[src/rtl/gpio_ctrl_pkg.sv]
// gpio_ctrl_pkg: register word indices, port width and filter counter sizing for gpio_ctrl
package gpio_ctrl_pkg;
  localparam logic [3:0] IDX_PD   = 4'd0;
  localparam logic [3:0] IDX_DD   = 4'd1;
  localparam logic [3:0] IDX_IE   = 4'd2;
  localparam logic [3:0] IDX_EP   = 4'd3;
  localparam logic [3:0] IDX_IS   = 4'd4;
  localparam logic [3:0] IDX_OS   = 4'd5;
  localparam logic [3:0] IDX_OC   = 4'd6;
  localparam logic [3:0] IDX_OT   = 4'd7;
  localparam logic [3:0] IDX_IM   = 4'd8;
  localparam logic [3:0] IDX_INFO = 4'd9;
  localparam logic [3:0] IDX_LAST = 4'd9;
  localparam int PORT_W = 8;
  function automatic int cnt_w(input int fc);
    return $clog2(fc + 1);
  endfunction
endpackage

[src/rtl/gpio_filter.sv]
// gpio_filter: single-pin glitch filter; q follows d only after d differs for FILTER_CYCLES cycles
module gpio_filter
  import gpio_ctrl_pkg::*;
#(
  parameter int FILTER_CYCLES = 4
) (
  input  logic clk,
  input  logic rst,
  input  logic d,
  output logic q
);
  localparam int CW = cnt_w(FILTER_CYCLES);
  logic [CW-1:0] cnt;
  always_ff @(posedge clk or negedge rst) begin
    if (!rst) begin
      cnt <= '0;
      q   <= 1'b0;
    end else if (d == q) begin
      cnt <= '0;
    end else if (cnt == CW'(FILTER_CYCLES - 1)) begin
      cnt <= '0;
      q   <= d;
    end else begin
      cnt <= cnt + 1'b1;
    end
  end
endmodule

[src/rtl/gpio_ctrl.sv]
// gpio_ctrl: NPORTS x 8-bit GPIO with set/clear/toggle, edge/level interrupts and W1C status.
// Optional input glitch filter enabled by defining GPIO_CTRL_FILTER_EN.
module gpio_ctrl
  import gpio_ctrl_pkg::*;
#(
  parameter int NPORTS        = 4,
  parameter int FILTER_CYCLES = 4
) (
  input  logic                       clk,
  input  logic                       rst,
  input  logic [PORT_W*NPORTS-1:0]   gpio_i,
  input  logic [31:0]                gpio_address,
  input  logic [31:0]                gpio_data_i,
  input  logic [3:0]                 gpio_wr,
  input  logic                       gpio_enable,
  output logic [PORT_W*NPORTS-1:0]   gpio_o,
  output logic [PORT_W*NPORTS-1:0]   gpio_oe,
  output logic [31:0]                gpio_data_o,
  output logic                       gpio_ready,
  output logic [NPORTS-1:0]          gpio_interrupt
);
  localparam int W = PORT_W * NPORTS;
`ifdef GPIO_CTRL_FILTER_EN
  localparam logic [7:0] FC_INFO = 8'(FILTER_CYCLES);
`else
  localparam logic [7:0] FC_INFO = 8'd0;
`endif
  logic [W-1:0] s1, in_s, in_f, in_d;
  logic [W-1:0] ie, ep, is, im;
  logic [W-1:0] wm, wd, wdm, ev, set, rd_w;
  logic [NPORTS-1:0] irq_n;
  logic [3:0] idx;
  logic op, do_op;
  logic [31:0] rdata;
  logic unused;
  assign unused = ^{gpio_address[31:6], gpio_address[1:0], gpio_data_i, gpio_wr};
  assign idx   = gpio_address[5:2];
  assign op    = gpio_enable & ~gpio_ready;
  assign do_op = op & (idx <= IDX_LAST);
  assign wd    = gpio_data_i[W-1:0];
  assign wdm   = wd & wm;
`ifdef GPIO_CTRL_FILTER_EN
  for (genvar g = 0; g < W; g++) begin : g_filt
    gpio_filter #(.FILTER_CYCLES(FILTER_CYCLES)) u_filt (
      .clk (clk),
      .rst (rst),
      .d   (in_s[g]),
      .q   (in_f[g])
    );
  end
`else
  assign in_f = in_s;
`endif
  // Edge mode picks rising or falling by EP; level mode fires while input equals EP
  assign ev  = (im & ~(in_f ^ ep)) | (~im & ((ep & in_f & ~in_d) | (~ep & ~in_f & in_d)));
  assign set = ie & ~gpio_oe & ev;
  always_comb begin
    wm    = '0;
    irq_n = '0;
    for (int p = 0; p < NPORTS; p++) begin
      wm[PORT_W*p +: PORT_W] = {PORT_W{gpio_wr[p]}};
      irq_n[p] = |(is[PORT_W*p +: PORT_W] & ie[PORT_W*p +: PORT_W]);
    end
  end
  always_comb begin
    rd_w  = idx == IDX_PD ? in_f :
            idx == IDX_DD ? gpio_oe :
            idx == IDX_IE ? ie :
            idx == IDX_EP ? ep :
            idx == IDX_IS ? is :
            idx == IDX_IM ? im : '0;
    rdata = idx == IDX_INFO ? {16'd0, FC_INFO, 8'(NPORTS)} : 32'(rd_w);
  end
  function automatic logic sel(input logic [3:0] i);
    return do_op && idx == i;
  endfunction
  always_ff @(posedge clk or negedge rst) begin
    if (!rst) begin
      s1             <= '0;
      in_s           <= '0;
      in_d           <= '0;
      gpio_o         <= '0;
      gpio_oe        <= '0;
      ie             <= '0;
      ep             <= '0;
      is             <= '0;
      im             <= '0;
      gpio_data_o    <= '0;
      gpio_ready     <= 1'b0;
      gpio_interrupt <= '0;
    end else begin
      s1             <= gpio_i;
      in_s           <= s1;
      in_d           <= in_f;
      gpio_ready     <= do_op;
      gpio_data_o    <= do_op ? rdata : gpio_data_o;
      gpio_o         <= sel(IDX_PD) ? (gpio_o & ~wm) | wdm :
                        sel(IDX_OS) ? gpio_o | wdm :
                        sel(IDX_OC) ? gpio_o & ~wdm :
                        sel(IDX_OT) ? gpio_o ^ wdm : gpio_o;
      gpio_oe        <= sel(IDX_DD) ? (gpio_oe & ~wm) | wdm : gpio_oe;
      ie             <= sel(IDX_IE) ? (ie & ~wm) | wdm : ie;
      ep             <= sel(IDX_EP) ? (ep & ~wm) | wdm : ep;
      im             <= sel(IDX_IM) ? (im & ~wm) | wdm : im;
      is             <= (is & ~(sel(IDX_IS) ? wdm : '0)) | set;
      gpio_interrupt <= irq_n;
    end
  end
endmodule
[config.mk]
export PLATFORM = ihp-sg13g2
export DESIGN_NAME = gpio_ctrl
export DESIGN_NICKNAME = d
export VERILOG_FILES = /design/src/rtl/gpio_ctrl_pkg.sv /design/src/rtl/gpio_filter.sv /design/src/rtl/gpio_ctrl.sv
export SDC_FILE = /design/constraint.sdc
export NUM_CORES = 1
export LEC_CHECK = 0
export BUFFER_PORTS_ARGS = -buffer_cell sg13g2_buf_2
export CAP_MARGIN = 20
export CELL_PAD_IN_SITES_DETAIL_PLACEMENT = 0
export CELL_PAD_IN_SITES_GLOBAL_PLACEMENT = 2
export CORE_ASPECT_RATIO = 1.5
export CORE_MARGIN = 25
export CORE_UTILIZATION = 35
export CTS_CLUSTER_SIZE = 5
export DETAILED_ROUTE_END_ITERATION = 8
export GPL_ROUTABILITY_DRIVEN = 0
export HOLD_SLACK_MARGIN = 0.03
export PLACE_DENSITY = 0.68
export SYNTH_ARGS = -nofsm -noshare
export SYNTH_HDL_FRONTEND = slang
export SYNTH_SLANG_ARGS = --single-unit
[constraint.sdc]
create_clock -name clk -period 1.5 [get_ports clk]
set_clock_uncertainty 0.2 [all_clocks]
set_input_delay 0.225 -clock clk [delete_from_list [all_inputs] [get_ports clk]]
set_output_delay 0.225 -clock clk [all_outputs]
set_load 0.02 [all_outputs]
[ihp-sg13g2_excerpts/config.mk]
# Some lines of ihp-sg13g2/config.mk
# A value set with ?= is a default, which the design's own settings replace.
export DONT_USE_CELLS += \
sg13g2_lgcp_1 \
sg13g2_sighold \
sg13g2_slgcp_1 \
sg13g2_dfrbp_2
export IO_PLACER_V ?= Metal2
export IO_PLACER_H ?= Metal3
export MIN_ROUTING_LAYER    ?= Metal2
export MAX_ROUTING_LAYER    ?= Metal5
[ihp-sg13g2_excerpts/tech.lef]
# Some lines of ihp-sg13g2/lef/sg13g2_tech.lef
LAYER Metal2
  TYPE ROUTING ;
  DIRECTION VERTICAL ;
  PITCH 0.48 ;
  WIDTH 0.20 ;
END Metal2
LAYER Metal3
  TYPE ROUTING ;
  DIRECTION HORIZONTAL ;
  PITCH 0.42 ;
  WIDTH 0.20 ;
END Metal3
LAYER Metal4
  TYPE ROUTING ;
  DIRECTION VERTICAL ;
  PITCH 0.48 ;
  WIDTH 0.20 ;
END Metal4
LAYER Metal5
  TYPE ROUTING ;
  DIRECTION HORIZONTAL ;
  PITCH 0.42 ;
  WIDTH 0.20 ;
END Metal5
# Some lines of ihp-sg13g2/lef/sg13g2_stdcell.lef
SITE CoreSite
  CLASS CORE ;
  SIZE 0.48 BY 3.78 ;
END CoreSite
[ihp-sg13g2_excerpts/setRC.tcl]
# Some lines of ihp-sg13g2/setRC.tcl
# Resistance in kohm and capacitance in pF, per um of wire. Final timing uses extracted values instead.
set_layer_rc -layer Metal2 -resistance 2.53519E-03 -capacitance 1.69121E-04
set_layer_rc -layer Metal3 -resistance 1.54329E-03 -capacitance 1.82832E-04
set_layer_rc -layer Metal4 -resistance 6.31424E-04 -capacitance 1.66454E-04
set_layer_rc -layer Metal5 -resistance 6.84051E-04 -capacitance 8.57431E-05
set_wire_rc -signal -resistance 2.07259E-03 -capacitance 1.73072E-04
set_wire_rc -clock -resistance 2.48603E-03 -capacitance 1.44812E-04
[ihp-sg13g2_excerpts/cells.lib]
/* An excerpt, not the whole library; the values are those that the flow read. Cells: for some kinds
   of gate, the type with the most instances after synthesis (run 1). Some cells of the worst setup
   path after layout (run 1) are included. Delay tables are given for some arcs of that path.
   Further tables are examples, with their first few index points only. Other cells, attributes and
   tables are omitted. */
/* ihp-sg13g2/lib/sg13g2_stdcell_typ_1p20V_25C.lib */
library (sg13g2_stdcell_typ_1p20V_25C) {
  delay_model : table_lookup;
  capacitive_load_unit (1,pf);
  leakage_power_unit : "1pW";
  time_unit : "1ns";
  voltage_unit : "1V";
  nom_temperature : 25;
  nom_voltage : 1.2;
  operating_conditions (sg13g2_stdcell_typ_1p20V_25C) {
    process : 1;
    temperature : 25;
    voltage : 1.2;
  }
  lu_table_template (TIMING_DELAY_7x7ds1) {
    variable_1 : input_net_transition;
    variable_2 : total_output_net_capacitance;
  }
  power_lut_template (passive_POWER_7x1ds1) {
    variable_1 : input_transition_time;
  }
  cell (sg13g2_a22oi_1) {
    area : 10.8486;
    cell_leakage_power : 138.865;
    pin (Y) {
      direction : "output";
      function : "!((A1*A2)+(B1*B2))";
    }
    pin (A1) {
      direction : "input";
      capacitance : 0.00310361;
    }
    pin (A2) {
      direction : "input";
      capacitance : 0.00309569;
    }
    pin (B1) {
      direction : "input";
      capacitance : 0.00303787;
    }
    pin (B2) {
      direction : "input";
      capacitance : 0.00301539;
    }
  }
  cell (sg13g2_buf_4) {
    area : 14.5152;
    pin (X) {
      direction : "output";
      function : "A";
      timing () {
        related_pin : "A";
        timing_sense : positive_unate;
        timing_type : combinational;
        cell_fall (TIMING_DELAY_7x7ds1) {
          index_1 ("0.0186, 0.0966, 0.174, 0.3294, 0.6408, 1.263, 2.5074");
          index_2 ("0.001, 0.0936, 0.156, 0.2592, 0.432, 0.72, 1.2");
          values ( \
            "0.0624446, 0.126646, 0.162059, 0.219971, 0.3164, 0.47678, 0.744084", \
            "0.0998451, 0.165055, 0.200625, 0.258456, 0.354944, 0.515315, 0.782426", \
            "0.124525, 0.191821, 0.227359, 0.285247, 0.381483, 0.541902, 0.809068", \
            "0.159644, 0.231784, 0.267445, 0.325087, 0.421314, 0.581694, 0.848629", \
            "0.206049, 0.287523, 0.324136, 0.381138, 0.476863, 0.636349, 0.903047", \
            "0.260422, 0.356317, 0.393672, 0.451581, 0.546171, 0.704788, 0.970741", \
            "0.316414, 0.433542, 0.476436, 0.536923, 0.632485, 0.792146, 1.05667" \
          );
        }
      }
    }
    pin (A) {
      direction : "input";
      capacitance : 0.00370215;
    }
  }
  cell (sg13g2_dfrbpq_1) {
    area : 48.9888;
    cell_leakage_power : 510.516;
    pin (Q) {
      direction : "output";
      function : "IQ";
    }
    pin (CLK) {
      direction : "input";
      capacitance : 0.00276968;
      internal_power () {
        rise_power (passive_POWER_7x1ds1) {
          index_1 ("0.0186, 0.0966");
          values ( \
            "0.0110468, 0.0106605" \
          );
        }
      }
    }
    pin (D) {
      direction : "input";
      capacitance : 0.00141962;
    }
    pin (RESET_B) {
      direction : "input";
      capacitance : 0.00508666;
    }
    ff (IQ,IQN) {
      clear : "RESET_B'";
      clocked_on : "CLK";
      next_state : "D";
    }
  }
  cell (sg13g2_mux2_1) {
    area : 18.144;
    cell_leakage_power : 246.339;
    pin (X) {
      direction : "output";
      function : "(!S*A0)+(S*A1)";
    }
    pin (A0) {
      direction : "input";
      capacitance : 0.00278055;
    }
    pin (A1) {
      direction : "input";
      capacitance : 0.00288461;
    }
    pin (S) {
      direction : "input";
      capacitance : 0.00505031;
    }
  }
  cell (sg13g2_nand2_1) {
    area : 7.2576;
    cell_leakage_power : 81.2456;
    pin (Y) {
      direction : "output";
      function : "!(A*B)";
    }
    pin (A) {
      direction : "input";
      capacitance : 0.00288593;
    }
    pin (B) {
      direction : "input";
      capacitance : 0.00297812;
    }
  }
  cell (sg13g2_nand2b_2) {
    area : 14.5152;
    pin (Y) {
      direction : "output";
      function : "!(!A_N*B)";
      timing () {
        related_pin : "A_N";
        timing_sense : positive_unate;
        timing_type : combinational;
        cell_fall (TIMING_DELAY_7x7ds1) {
          index_1 ("0.0186, 0.0966, 0.174, 0.3294, 0.6408, 1.263, 2.5074");
          index_2 ("0.001, 0.0468, 0.078, 0.1296, 0.216, 0.36, 0.6");
          values ( \
            "0.0842136, 0.188233, 0.254974, 0.364938, 0.548765, 0.855287, 1.36588", \
            "0.122387, 0.226631, 0.293458, 0.40356, 0.587554, 0.894106, 1.40512", \
            "0.148539, 0.254066, 0.320917, 0.431082, 0.615266, 0.92166, 1.43262", \
            "0.18721, 0.295218, 0.362141, 0.472347, 0.656424, 0.963047, 1.47398", \
            "0.240283, 0.354225, 0.421262, 0.53126, 0.715459, 1.02227, 1.53309", \
            "0.305728, 0.43165, 0.497936, 0.608675, 0.79228, 1.09934, 1.60973", \
            "0.386684, 0.53154, 0.601177, 0.71073, 0.894434, 1.20021, 1.71059" \
          );
        }
      }
    }
    pin (A_N) {
      direction : "input";
      capacitance : 0.00219968;
    }
    pin (B) {
      direction : "input";
      capacitance : 0.00561566;
    }
  }
  cell (sg13g2_o21ai_1) {
    area : 9.072;
    cell_leakage_power : 126.64;
    pin (Y) {
      direction : "output";
      function : "!((A1+A2)*B1)";
    }
    pin (A1) {
      direction : "input";
      capacitance : 0.00337155;
    }
    pin (A2) {
      direction : "input";
      capacitance : 0.0033406;
    }
    pin (B1) {
      direction : "input";
      capacitance : 0.00320963;
    }
  }
}
# == Word-level counts from Yosys, hierarchy flattened ==
# Cells that the tools add are included.
# totals
elab_cells,92
register_bits,325
input_bits,103
# op_classes
eq_ne,9
bitwise_logic,43
mux,12
reduce_logical,15
n_lt_le_gt_ge,1
# ops
cell,n
AND 32 bit,16
2-to-1 mux 32 bit,12
inverter 32 bit,9
bitwise OR 32 bit,9
XOR 32 bit,2
AND 8 bit,4
OR reduction 8 bit,4
"== test 4 x 3 -> 1 bit, second input constant",4
logical AND 1 bit,9
"== test 4 x 2 -> 1 bit, second input constant",2
"== test 4 bit, second input constant",2
"== test 4 x 1 -> 1 bit, second input constant",1
"<= comparator 4 bit, second input constant",1
zero test 4 bit,1
nonzero test 4 bit,1
AND 1 bit,2
inverter 1 bit,1

# == Longest topological paths before layout ==
# Gate-level depths: netlist (run 1).
# logic_depth
word_depth,8
ltp_mapped,9
mapped_depth_nobuf,6

# == Worst setup path after synthesis (run 1) ==
# No wires, ideal clock.
# synth_timing
path_type,input-to-reg
startpoint,input gpio_address[3]
endpoint,register im[0]
path_slack_ns,0.093
t_required_ns,1.178
cell_stages,7
t_arrival_ns,1.085
setup_ns,0.122
cell_sequence,buf_8 or2_1 buf_8 nor4_1 and2_1 buf_8 mux2_1
# synth_between
elab_chain_len,3
word_cells_on_any_way,4
classes_between,order compare (1); eq/ne (1); bitwise (1); reduce/logical (1)
# synth_lines
item,line_no,text
"start, declared",gpio_ctrl.sv:12,"input logic [31:0] gpio_address,"
<= comparator 4 bit,gpio_ctrl.sv:39,assign do_op = op & (idx <= IDX_LAST);
AND 1 bit,gpio_ctrl.sv:39,
logical AND 1 bit (*),gpio_ctrl.sv:75,return do_op && idx == i;
"end signal, assigned",gpio_ctrl.sv:104,im <= sel(IDX_IM) ? (im & ~wm) | wdm : im;
"end, declared",gpio_ctrl.sv:29,"logic [W-1:0] ie, ep, is, im;"
# Mark *: on every way between the ends. The rest lies on a longest branch, timed or not.
# A chain may end at the register's enable or synchronous reset.

# == Final worst setup path (run 1) ==
# layout_timing
startpoint,register gpio_ready
endpoint,register gpio_o[22]
# layout_between
elab_chain_len,7
word_cells_on_any_way,11
classes_between,mux (3); bitwise (3); reduce/logical (5)
# layout_lines
item,line_no,text
"start, declared",gpio_ctrl.sv:19,"output logic gpio_ready,"
"start signal, assigned",gpio_ctrl.sv:95,gpio_ready <= do_op;
inverter 1 bit (*),gpio_ctrl.sv:38,assign op = gpio_enable & ~gpio_ready;
AND 1 bit (*),gpio_ctrl.sv:38,
AND 1 bit (*),gpio_ctrl.sv:39,
logical AND 1 bit,gpio_ctrl.sv:75,
2-to-1 mux 32 bit,gpio_ctrl.sv:99,sel(IDX_OC) ? gpio_o & ~wdm :
2-to-1 mux 32 bit,gpio_ctrl.sv:98,sel(IDX_OS) ? gpio_o | wdm :
2-to-1 mux 32 bit,gpio_ctrl.sv:97,gpio_o <= sel(IDX_PD) ? (gpio_o & ~wm) | wdm :
"end signal, assigned",gpio_ctrl.sv:97,
"end, declared",gpio_ctrl.sv:16,"output logic [PORT_W*NPORTS-1:0] gpio_o,"
# Marked as above.

# == Cells and area after synthesis (run 1), for the excerpt's cell types ==
# synth_cells_by_type
cell_type,n,area_um2
dfrbpq_1,325,15921.4
mux2_1,166,3011.9
o21ai_1,108,979.8
a22oi_1,93,1008.9
nand2_1,78,566.1
buf_4,13,188.7
types not in the excerpt (24),445,4659.4
all cells,1228,26336.1

# == Cell delays on the worst setup path of the routed design (run 1) ==
# Extracted parasitics: loads include the wires, and delays are computed at the effective capacitance, not at the whole load.
# layout_path_start
path_type,reg-to-reg
launch_clk_at_ns,0.3186
# layout_arcs
cell_type,arc,edge_in_out,wire_delay_in_ns,in_slew_ns,load_pF,cell_delay_ns
dfrbpq_1,CLK to Q,rise to fall,0.0000,0.0208,0.0076,0.1715
nand2b_2,A_N to Y,fall to fall,0.0001,0.0323,0.0145,0.1216
buf_8,A to X,fall to fall,0.0003,0.0564,0.0288,0.0906
buf_1,A to X,fall to fall,0.0010,0.0270,0.0108,0.0805
or4_1,C to X,fall to fall,0.0001,0.0423,0.0098,0.2083
buf_2,A to X,fall to fall,0.0001,0.0622,0.0265,0.1156
buf_4,A to X,fall to fall,0.0007,0.0532,0.0399,0.1056
o21ai_1,B1 to Y,fall to rise,0.0007,0.0445,0.0043,0.0465
nand2_1,B to Y,rise to fall,0.0000,0.0800,0.0054,0.0745
o21ai_1,A2 to Y,fall to rise,0.0000,0.0573,0.0033,0.0895
# layout_path_end
t_arrival_ns,1.4259
t_required_ns,1.4856
path_slack_ns,0.0597

==> summary by stage, run 1 <==
Timing
Setup repair after global routing could not meet its margin everywhere. The relative slew slack is 87.9%. The clock period minus worst slack is 1.44 ns.

The total count of max-transition violations in the final report is 0. The count of final setup violators is 0. In the final timing run, aggregate negative setup slack is 0 ns. In the finished design, the share of the clock period the worst path needs comes to 96.0%. At the pin with the least slew margin, the transition time is a little over 0.3 ns.

Timing would allow up to 694 MHz. The final number of hold-violating endpoints is 0. The max-fanout violation count is 1.

Final hold analysis gives a worst-case slack of around 0.026 ns.

Pwr
The total chip power is 30400 uW. For this design the ratio of total power to cell area is 858 nW/um2. Across the VDD grid, the largest voltage drop is 16.3 mV.

For this design the static power due to leakage is 2.75 uW.

Run status
The final reports fail on max-fanout violations. The run finished, with violations left.

Clocking
The number of buffers inserted during clock tree synthesis is 82. TritonCTS built the clock tree. The later pin in the worst-skew pair is clocked with a latency of between 0.3 and 0.4 ns.

The root cell of the clock tree is buf_16. After clock tree synthesis, the clock-pin slew on the worst setup and hold paths is 0.02 ns. The H-tree was split into 4 levels. The longest clock path from root to sink contains 3 buffers. The tree built by TritonCTS fans out to 325 sinks.

Drt
The via count normalized by instance count is between 6 and 7. In this run the remaining antenna-violating nets after routing total 0. The sum of Metal4 wire segment lengths after detailed routing is just under 700 um. The DRC violations left is 0.

After detailed routing, the average wire length per cell comes to 36.1 um. The detailed-routing wirelength on Metal2 is 33100 um. Summing over every cut layer, the via total after detailed routing is about 11000.

The post-detailed-routing wire length is between 60000 and 70000 um. The amount of wire on Metal3 after detailed routing is about 28000 um. The initial DRC count is 467. The first detailed-routing pass ran for 4 iterations.

Worst setup path
The cell with the largest stage delay on the worst path is or4_1. The data required time of the critical path is 1.49 ns. The endpoint of the worst-slack reg-to-reg timing path is gpio_o[22]. The number of cells on the worst reg-to-reg path is 9. The number of buffers and inverters on the critical path is 4.

The category of the worst setup path launch point is a flop. The depth of the critical timing path with buffers and inverters included is 9. The sort of element at the end of the critical path is a flop.

The delay of the slowest cell on the worst path is 0.21 ns. Along the worst path, the maximum fanout reaches 7. The source of the worst register-to-register timing path is gpio_ready. Grouping stages by cell kind, the critical path spends the most delay in simple AND/OR/NAND/NOR gates.

The data arrival time at the worst-slack endpoint is 1.43 ns. The setup check on the worst reg-to-reg path leaves a slack of a little under 0.06 ns. The category of the most critical setup path is reg2reg.

The critical path goes through nand2b_2 -> buf_8 -> buf_1 -> or4_1 -> buf_2 -> buf_4 -> o21ai_1 -> nand2_1 -> o21ai_1. The most used cell along the critical path is o21ai_1.

Global route
The total overflow reported by the global router is 0. The global-route total usage across every layer is 7.65%. The number of global-route vias before repair is 11608. The number of antenna violations at the first check in global routing is 0. Entering global routing, the biggest net connects 17 pins. The first global-routing pass estimated 91400 um of wire.

Floorplanning
The total number of placement rows is 88. Across the placement rows, the number of tap cells is 0. The horizontal extent of the die is ~270 um.

In this run the standard cell core region covers 74200 um2. 204 I/O pins were placed. The die area is about 110000 um2. The overall die height is between 300 and 400 um. Once the floorplan was initialized, standard cells occupied 35.5% of the core.

Cells and area
The area taken by flip-flops and latches is ~16000 um2. Summing all multi-input logic gate instances after layout gives 8910 um2. Relative to the synthesized area, the layout overhead comes to 34.5%.

Fill cells in the final layout number around 4100. The proportion of layout cells with a drive suffix above 1 is 23.6%. The repair_antennas step left the layout with diodes totalling 0. At the end of the flow, the number of nets in the layout was 1805.

Synthesis
Dividing the synthesized area by the synthesized cell count gives 21.4 um2. After synthesis, the netlist uses 30 different library cells. The post-synthesis instance area is 26300 um2. The number of nets in the synthesized netlist is ~1300.

The proportion of synthesized chip area in sequential cells is between 60% and 70%. The post-synthesis cell count is around 1200. The number of warning messages in the yosys log is 1.

In this run, synthesis produced a sequential element count of 325. The most used flip-flop cell after synthesis is dfrbpq_1.

Min path
The path with the worst hold slack has its endpoint at in_f[1]. The origin of the worst min-delay path is s1[1]. The worst hold path cell count is 0. The kind of path behind the tightest hold check is reg2reg.

Job
Across the run, the number of max-cap violations was 0.

Placed design
The estimated wirelength of the detail-placed design is 45800 um. Input and output buffers added on the ports amount to 175.
[area by class of cell]
| type | instances | area share, % |
|---|---|---|
| flip-flops and latches | 325 | 44.9 |
| repair buffers | 496 | 16.7 |
| inverters | 49 | 0.758 |
| clock buffers | 97 | 12.4 |
| multi-input cells | 748 | 25.2 |
[power breakdown]
group	switching, uW	internal, uW	total, uW
logic	1440	1570	3010
registers	873	13700	14600
clock network	3440	9350	12800
total	5750	24600	30400
[cell families (layout without fill, tap and decap cells)]
| family | after synthesis | count (layout) | share of synthesized area (%) |
|---|---|---|---|
| AO/OA/AOI/OAI | 261 | 261 | 10.2 |
| multiplexers | 169 | 169 | 11.9 |
| XOR/XNOR | 61 | 61 | 3.36 |
| AND/OR/NAND/NOR | 257 | 257 | 8.35 |
| flip-flops | 325 | 325 | 60.5 |
| buffers and inverters | 155 | 642 | 5.76 |
[layout by cell type, fill, tap and decap left out]
| master | n |
|---|---|
| nor4_1 | 32 |
| nor4_2 | 3 |
| o21ai_1 | 108 |
| buf_1 | 99 |
| inv_1 | 48 |
| and3_1 | 5 |
| or4_1 | 1 |
| nor2b_1 | 6 |
| buf_16 | 102 |
| nand2b_1 | 7 |
| mux4_1 | 3 |
| and2_1 | 18 |
| buf_8 | 40 |
| a22oi_1 | 93 |
| a21o_1 | 38 |
| dfrbpq_1 | 325 |
| mux2_1 | 166 |
| nand4_1 | 4 |
| nand2_1 | 78 |
| nand3_1 | 30 |
| nand2b_2 | 1 |
| inv_2 | 1 |
| a21oi_1 | 19 |
| buf_2 | 228 |
| xor2_1 | 61 |
| dlygate4sd3_1 | 97 |
| nor2_1 | 64 |
| buf_4 | 27 |
| or2_1 | 3 |
| nor2_2 | 3 |
| nor3_1 | 2 |
| a221oi_1 | 3 |
[registers in the layout (all words and copies together) (netlist names)]
name and cells:
gpio_oe 32, gpio_o 32, gpio_ready 1, is 32, s1 32, in_d 32, gpio_interrupt 4, ep 32
im 32, in_f 32, ie 32, gpio_data_o 32
[Yosys cell counts (11+ instances only)]
| cell type | n | area (um2) |
|---|---|---|
| a21oi_1 | 19 | 172 |
| a21o_1 | 38 | 483 |
| buf_2 | 29 | 263 |
| nor2_1 | 66 | 479 |
| xor2_1 | 61 | 885 |
| buf_1 | 49 | 356 |
| buf_4 | 13 | 189 |
| nand3_1 | 30 | 272 |
| nor4_1 | 32 | 348 |
| o21ai_1 | 108 | 980 |
| buf_8 | 11 | 259 |
| nand2_1 | 78 | 566 |
| dfrbpq_1 | 325 | 15900 |
| a22oi_1 | 93 | 1010 |
| and2_1 | 18 | 163 |
| mux2_1 | 166 | 3010 |
| inv_1 | 48 | 261 |
[worst max path at each step]
stage / slack [ns] / from / endpoint
after detailed placement: -0.14 / gpio_address[4] / gpio_data_o[28]
after global placement: -0.12 / gpio_address[3] / gpio_data_o[28]
final: 0.06 / gpio_ready / gpio_o[22]
after floorplan: 0.09 / gpio_address[3] / im[0]
after global routing: -0.05 / gpio_ready / gpio_o[22]
after CTS: 0.02 / gpio_ready / im[21]
[per-stage QoR]
step	setup slack (ns)	instance area, um2	instances	util, %
after floorplan	0.0933	26300	1228	-
final	0.0597	35400	1715	47.7
after global placement	-0.121	29300	1514	39.5
after detailed placement	-0.135	29300	1514	39.5
after CTS	0.0184	35300	1708	47.5
after global routing	-0.0452	35400	1715	47.7
[routing by layer]
metal | vias to the layer above | global-route usage, % | share of wire, %
Metal5 | - | 0 | 0.047
Metal4 | 6 | 0.0444 | 1.1
Metal3 | 129 | 12.5 | 45
Metal2 | 4911 | 18.6 | 53
Metal1 | 5543 | - | -
[repair_timing]
item | CTS | global route
hold buffers | 97 | 0
setup buffers | 0 | 7
setup endpoints to repair | 0 | 115
gates resized for setup | 0 | 9
hold endpoints to repair | 262 | 0
Power figures use the tool's default switching activity.
==> inputs of run 2 (changes only) <==
==> constraint.sdc (replaced) <==
create_clock -name clk -period 1.5 [get_ports clk]
set_clock_uncertainty 0.2 [all_clocks]
set_input_delay 0.075 -clock clk [delete_from_list [all_inputs] [get_ports clk]]
set_output_delay 0.075 -clock clk [all_outputs]
set_load 0.02 [all_outputs]
==> run 2 against run 1 <==
  * The run ends with max-fanout violations, negative setup slack unresolved
  * Combinational power rose by 2%
  * Register-to-register slack barely moved
  * Utilization rose by 0.41 points
  * Setup slack got worse by 0.11 ns
  * Sequential share of layout area fell by 0.38 points
==> summary by stage, run 2 (same netlist as run 1, synthesis figures left out) <==
Run status
The flow ran to the end, but the final reports show violations. The checks that failed: max-fanout violations, negative setup slack.

Floorplanning
The total number of tap cells is 0. The total number of placement rows is 88. The die covers 106000 um2. The effective utilization at floorplan is between 30 and 40%. Pin placement for this block handled approximately 200 I/O pins. The overall die height is ~390 um. The horizontal extent of the die is 274 um. In this run the standard cell core region covers 74200 um2.

Global route
The number of global-route vias before repair came to 11651. The total overflow left after global routing is 0. Global routing used 7.65% of the available tracks.

The global-route wire length before repair is 91300 um. The largest net degree at the start of global routing is 17. The number of antenna violations at the first check in global routing is 0.

Min path
The origin of the worst min-delay path is in_f[15]. The kind of path behind the tightest hold check is reg2reg.

Placed design
In this run the tool buffered the top-level ports with 175 buffer cells. Summed over all nets, the half-perimeter wirelength after detailed placement is 45600 um. Prior to clock tree synthesis, the placed netlist has a worst setup slack of -0.0135 ns.

Worst setup path
The setup slack on the worst flop-to-flop path is approximately 0.05 ns. The startpoint of the most critical setup path is gpio_address[3]. The category of the most critical setup path is in2reg. The worst setup path is captured at a flop.

Of all nets on the critical path, the largest fanout is 5. The source of the worst register-to-register timing path is gpio_ready. The data required time of the critical path is 1.51 ns.

STA puts the critical path data arrival time at 1.56 ns. The category of the worst setup path launch point is a primary input.

Cells and area
The diode insertion count for antenna repair is 0. For this run, the share of the core covered by cells in the final layout is 48.1%. Across the whole layout, storage elements account for 15900 um2. The most common cell after layout, fill and taps aside is dfrbpq_1. The post-route netlist has 22.5% of its cells at a drive strength greater than 1. The count of nets after finishing is 1822. The layout filler cell count is 4094. Compared with the post-synthesis result, the final layout area differs by 35.7%. In the final layout, the multi-input gates occupy ~8900 um2. In the layout the commonest cells are 325 x dfrbpq_1, 231 x buf_2, 166 x mux2_1, 155 x dlygate4sd3_1, 108 x o21ai_1.

Clocking
The clock sink count is 325. CTS placed an instance of buf_16 at the clock tree root. The clock-pin slew reported for the worst setup and hold paths after clock tree synthesis is 0.02 ns.

The later pin in the worst-skew pair is clocked with a latency of 0.33 ns. The deepest level of the CTS H-tree is 4. The clock passes through at most 3 buffers. The number of buffers inserted during clock tree synthesis is 82.

The CTS tree is done.

Timing
The clock period minus worst slack is roughly 1.5 ns. For the pin with the worst max-slew slack, the measured transition is roughly 0.32 ns. The final period utilization is 103%. The worst path setup slack after routing is -0.0460 ns. The final number of hold-violating endpoints came to 0. The relative slew slack is 87.1%. The max-fanout violation count was 1. Based on the critical path, the design can be clocked at up to approximately 650 MHz. Setup repair after global routing could not meet its margin everywhere. The total count of max-transition violations in the final report is 0. Setup violations remaining at the end of the flow were counted as 8.

Drt
Summed over all layers, the routed wires come to 62300 um. The via count normalized by instance count is just over 6. The first routing iteration left 464 violations. The remaining antenna violation count after routing is 0. The number of detailed-route iterations in the first pass is 4.

The DRC violations left is 0. Summing over every cut layer, the via total after detailed routing is 10622. The average wire per standard cell is 36.0 um.

Pwr
IR analysis of the VDD net gives a maximum drop of 18.2 mV. The leakage power summed over all cells is 2.74 uW. The total power divided by cell area is 850 nW/um2.

Job
The number of maximum-capacitance constraint violations is 0.
[run 2: power breakdown]
| group | internal, uW | switching [uW] |
|---|---|---|
| Clock | 9350 | 3390 |
| Sequential | 13700 | 868 |
| Combinational | 1610 | 1450 |
[run 2: through the flow]
stage / area (um2) / hold slack [ns] / std cells / total power [uW] / setup TNS, ns
6_report: 35700 / 0.0269 / 1732 / 30400 / -0.180
2_1_floorplan: 26300 / -0.0928 / 1228 / 16100 / 0
3_5_place_dp: 28800 / -0.0338 / 1479 / 17500 / -0.0506
3_3_place_gp: 28800 / -0.0333 / 1479 / 17500 / 0
4_1_cts: 35400 / 0.0304 / 1715 / 30500 / 0
5_1_grt: 35700 / 0.0276 / 1732 / 31300 / -0.00528
[run 2: worst max-delay path, stage by stage]
cell           delay, ns
buf_2               0.08
nor2b_1             0.14
dlygate4sd3_1       0.40
and2_1              0.10
buf_2               0.12
dlygate4sd3_1       0.47
a21oi_1             0.10
a22oi_1             0.07
[run 2: layout make-up]
type                    count  area share [%]
repair buffers            513            17.4
clock buffers              97            12.3
flip-flops and latches    325            44.6
inverters                  49           0.762
multi-input cells         748            24.9
[run 2: path summary, 6_finish.rpt]
kind                                   to  cells past startpoint
max in group asynchronous           im[9]                      5
max                        gpio_data_o[6]                      8
min                              in_d[15]                      0
max reg2reg                    gpio_o[18]                      9
min reg2reg                      in_d[15]                      0
min in group asynchronous        in_f[25]                      3
[run 2: routing by layer]
layer | wire [um] | vias up | track usage [%]
Metal1 | - | 5579 | -
Metal2 | 33200 | 4958 | 18.6
Metal3 | 28600 | 85 | 12.5
Metal4 | 522 | 0 | 0.0444
Metal5 | 0 | - | 0
[run 2: repair_timing]
item                                    in CTS  in global routing
endpoints found under the hold margin      315                 28
resized for setup                            0                  6
setup buffers                                0                  1
hold buffers                               139                 16
endpoints found under the setup margin       0                 36
==> inputs of run 3 (changes only) <==
--- a/config.mk
+++ b/config.mk
@@ -17,6 +17,7 @@
 export GPL_ROUTABILITY_DRIVEN = 0
 export HOLD_SLACK_MARGIN = 0.03
 export PLACE_DENSITY = 0.68
+export RECOVER_POWER = 100
 export SYNTH_ARGS = -nofsm -noshare
 export SYNTH_HDL_FRONTEND = slang
 export SYNTH_SLANG_ARGS = --single-unit
==> run 3 against run 2 <==
  * The run still ends with max-fanout violations, negative setup slack unresolved
  * Flip-flop and latch count stayed put
  * Utilization is 0.43 points lower
  * Non-clock buffer count is the same
  * Cell area is 0.89% lower
  * Highest routed layer unchanged
  * Total power fell by 0.52%
  * Register-to-register slack about the same
  * Clock power hardly changed
  * Critical path depth is the same
  * Die area unchanged
  * Critical path type unchanged
  * Largest power group unchanged
  * Via count grew 0.14%
  * Largest cell class unchanged
==> summary by stage, run 3 (same netlist as run 1, synthesis figures left out) <==
Run status
The flow ran to the end, but the final reports show violations. The final reports fail on max-fanout violations, negative setup slack.

Global route
Entering global routing, the biggest net connects 17 pins. The number of antenna violations at the first check in global routing is 0. Global routing consumed, over all layers together, 7.65% of the routing resources. The number of global-route vias before repair is between 10000 and 15000.

The total overflow left after global routing is 0. The global-route wire length before repair is 91300 um.

Drt
The number of detailed-route iterations in the first pass is 4. Dividing the detail-routed wire length by the instance count gives 35.9 um. The count of nets left with antenna violations once routing finished came out at 0. The initial DRC count is 462. The DRC violations left is 0. The via total after detailed routing is 10637. The final layout contains routed wiring with a total length of 62300 um. The via count normalized by instance count is 6.14.

Placed design
The estimated wirelength of the detail-placed design is approximately 46000 um. Summing all placed instances gives a cell area of around 29000 um2. The number of instances in the placed design is ~1500. The number of input and output port buffers inserted is around 180.

Cells and area
The post-layout instance area is 35400 um2. At the end of the flow the core is filled with cells to between 40 and 50%. Of the cells placed in the final design, the portion with a size suffix greater than 1 is 15.1%. The area growth from synthesis to layout is 34.5%. The layout filler cell count is 4147. The library cells used most frequently in the layout, excluding fill and tap cells, are 325 x dfrbpq_1, 200 x buf_1, 166 x mux2_1, 155 x dlygate4sd3_1.

The number of standard cells in the final layout excluding fillers is ~1700. The diode insertion count for antenna repair is 0. The count of nets after finishing is roughly 1800. The most common cell after layout, fill and taps aside is dfrbpq_1.

Floorplanning
The horizontal extent of the die is 274 um. The overall die height is a little under 400 um. The core area is around 74000 um2. The die covers ~110000 um2. The number of top-level pins is 204.

The effective utilization at floorplan is 35.5%. Across the placement rows, the number of tap cells is 0. The total number of placement rows is 88.

Pwr
The worst-case IR drop observed on VDD is between 15 and 20 mV. The total power divided by cell area is 854 nW/um2. The leakage power summed over all cells is 2.75 uW.

Timing
Setup repair after global routing could not meet its margin everywhere. The maximum clock frequency is ~650 MHz. The final number of hold-violating endpoints is 0. The slew at the pin closest to its max-slew limit is 0.329 ns. The worst path in the final design needs a cycle of 1.53 ns, including I/O delays and setup. The total count of max-transition violations in the final report is 0.

The max-fanout violation count is 1. Headroom to the max-slew limit came out at roughly 87%. The count of final setup violators is 13. After layout, the worst setup slack is -0.0348 ns. The worst path uses 102% of the clock period. Final hold analysis gives a worst-case slack of 0.0256 ns.

Clocking
The clock tree buffer depth is 3. At the later pin of the worst-skew pair, clock insertion delay measures 0.33 ns. The clock-pin slew reported for the worst setup and hold paths after clock tree synthesis is 0.02 ns. The clock tree synthesis step divided the H-tree into 4 levels. TritonCTS built the clock tree. The number of buffers inserted during clock tree synthesis is between 80 and 90. The clock sink count is 325.

The root cell of the clock tree is buf_16.

Worst setup path
The category of the most critical setup path is in2reg. The sort of element at the end of the critical path is a flop. The data required time of the critical path is 1.51 ns. STA classifies the critical path startpoint as a primary input. The maximum fanout along the worst path is 5. The data arrival time at the worst-slack endpoint is 1.55 ns.

Job
The number of maximum-capacitance constraint violations is 0.

Min path
The kind of path behind the tightest hold check is reg2reg.
## run 3: timing repair
action / CTS / global route
hold buffers: 139 / 16
setup buffers: 0 / 1
hold endpoints to repair: 315 / 28
setup endpoints to repair: 0 / 36
resized for setup: 0 / 6
## run 3: cell type report
| class | count | area [um2] | share of cell area [%] |
|---|---|---|---|
| Sequential cell | 325 | 15900 | 44.9 |
| Multi-Input combinational cell | 748 | 8910 | 25.2 |
| Timing Repair Buffer | 513 | 5910 | 16.7 |
| Clock buffer | 97 | 4400 | 12.4 |
| Inverter | 49 | 272 | 0.768 |
## run 3: critical path, stage by stage
cell           delay, ns
buf_2               0.08
nor2b_1             0.14
dlygate4sd3_1       0.40
and2_1              0.10
buf_2               0.12
dlygate4sd3_1       0.46
a21oi_1             0.10
a22oi_1             0.07
## run 3: worst paths after layout
kind / start / end / slack (ns) / cells past startpoint
setup / recovery: gpio_address[3] / gpio_data_o[6] / -0.03 / 8
hold / removal: in_f[5] / in_d[5] / 0.03 / 0
setup reg to reg: gpio_ready / gpio_o[18] / 0.04 / 9
hold reg to reg: in_f[5] / in_d[5] / 0.03 / 0
max in group asynchronous: rst / gpio_o[0] / 0.04 / 6
min in group asynchronous: rst / gpio_oe[25] / 0.43 / 3
## run 3: per-stage QoR
stage / TNS, ns / total power [uW] / worst slack, ns
2_1_floorplan: 0 / 16100 / 0.132
3_3_place_gp: 0 / 17500 / 0.00527
3_5_place_dp: -0.0506 / 17500 / -0.0135
4_1_cts: 0 / 30500 / 0.0379
5_1_grt: -0.00523 / 31200 / -0.00523
6_report: -0.206 / 30200 / -0.0348
## run 3: where the power goes
part / switching [uW] / total, uW / internal, uW
registers: 855 / 14600 / 13700
logic: 1440 / 2910 / 1470
clock network: 3400 / 12700 / 9350
## run 3: layer usage
metal | wire (um) | share of wire, % | track usage (%) | up-vias
Metal5 | 0 | 0 | 0 | -
Metal4 | 635 | 1.0 | 0.0444 | 0
Metal3 | 28600 | 46 | 12.5 | 95
Metal2 | 33000 | 53 | 18.6 | 4962
Metal1 | - | - | - | 5580
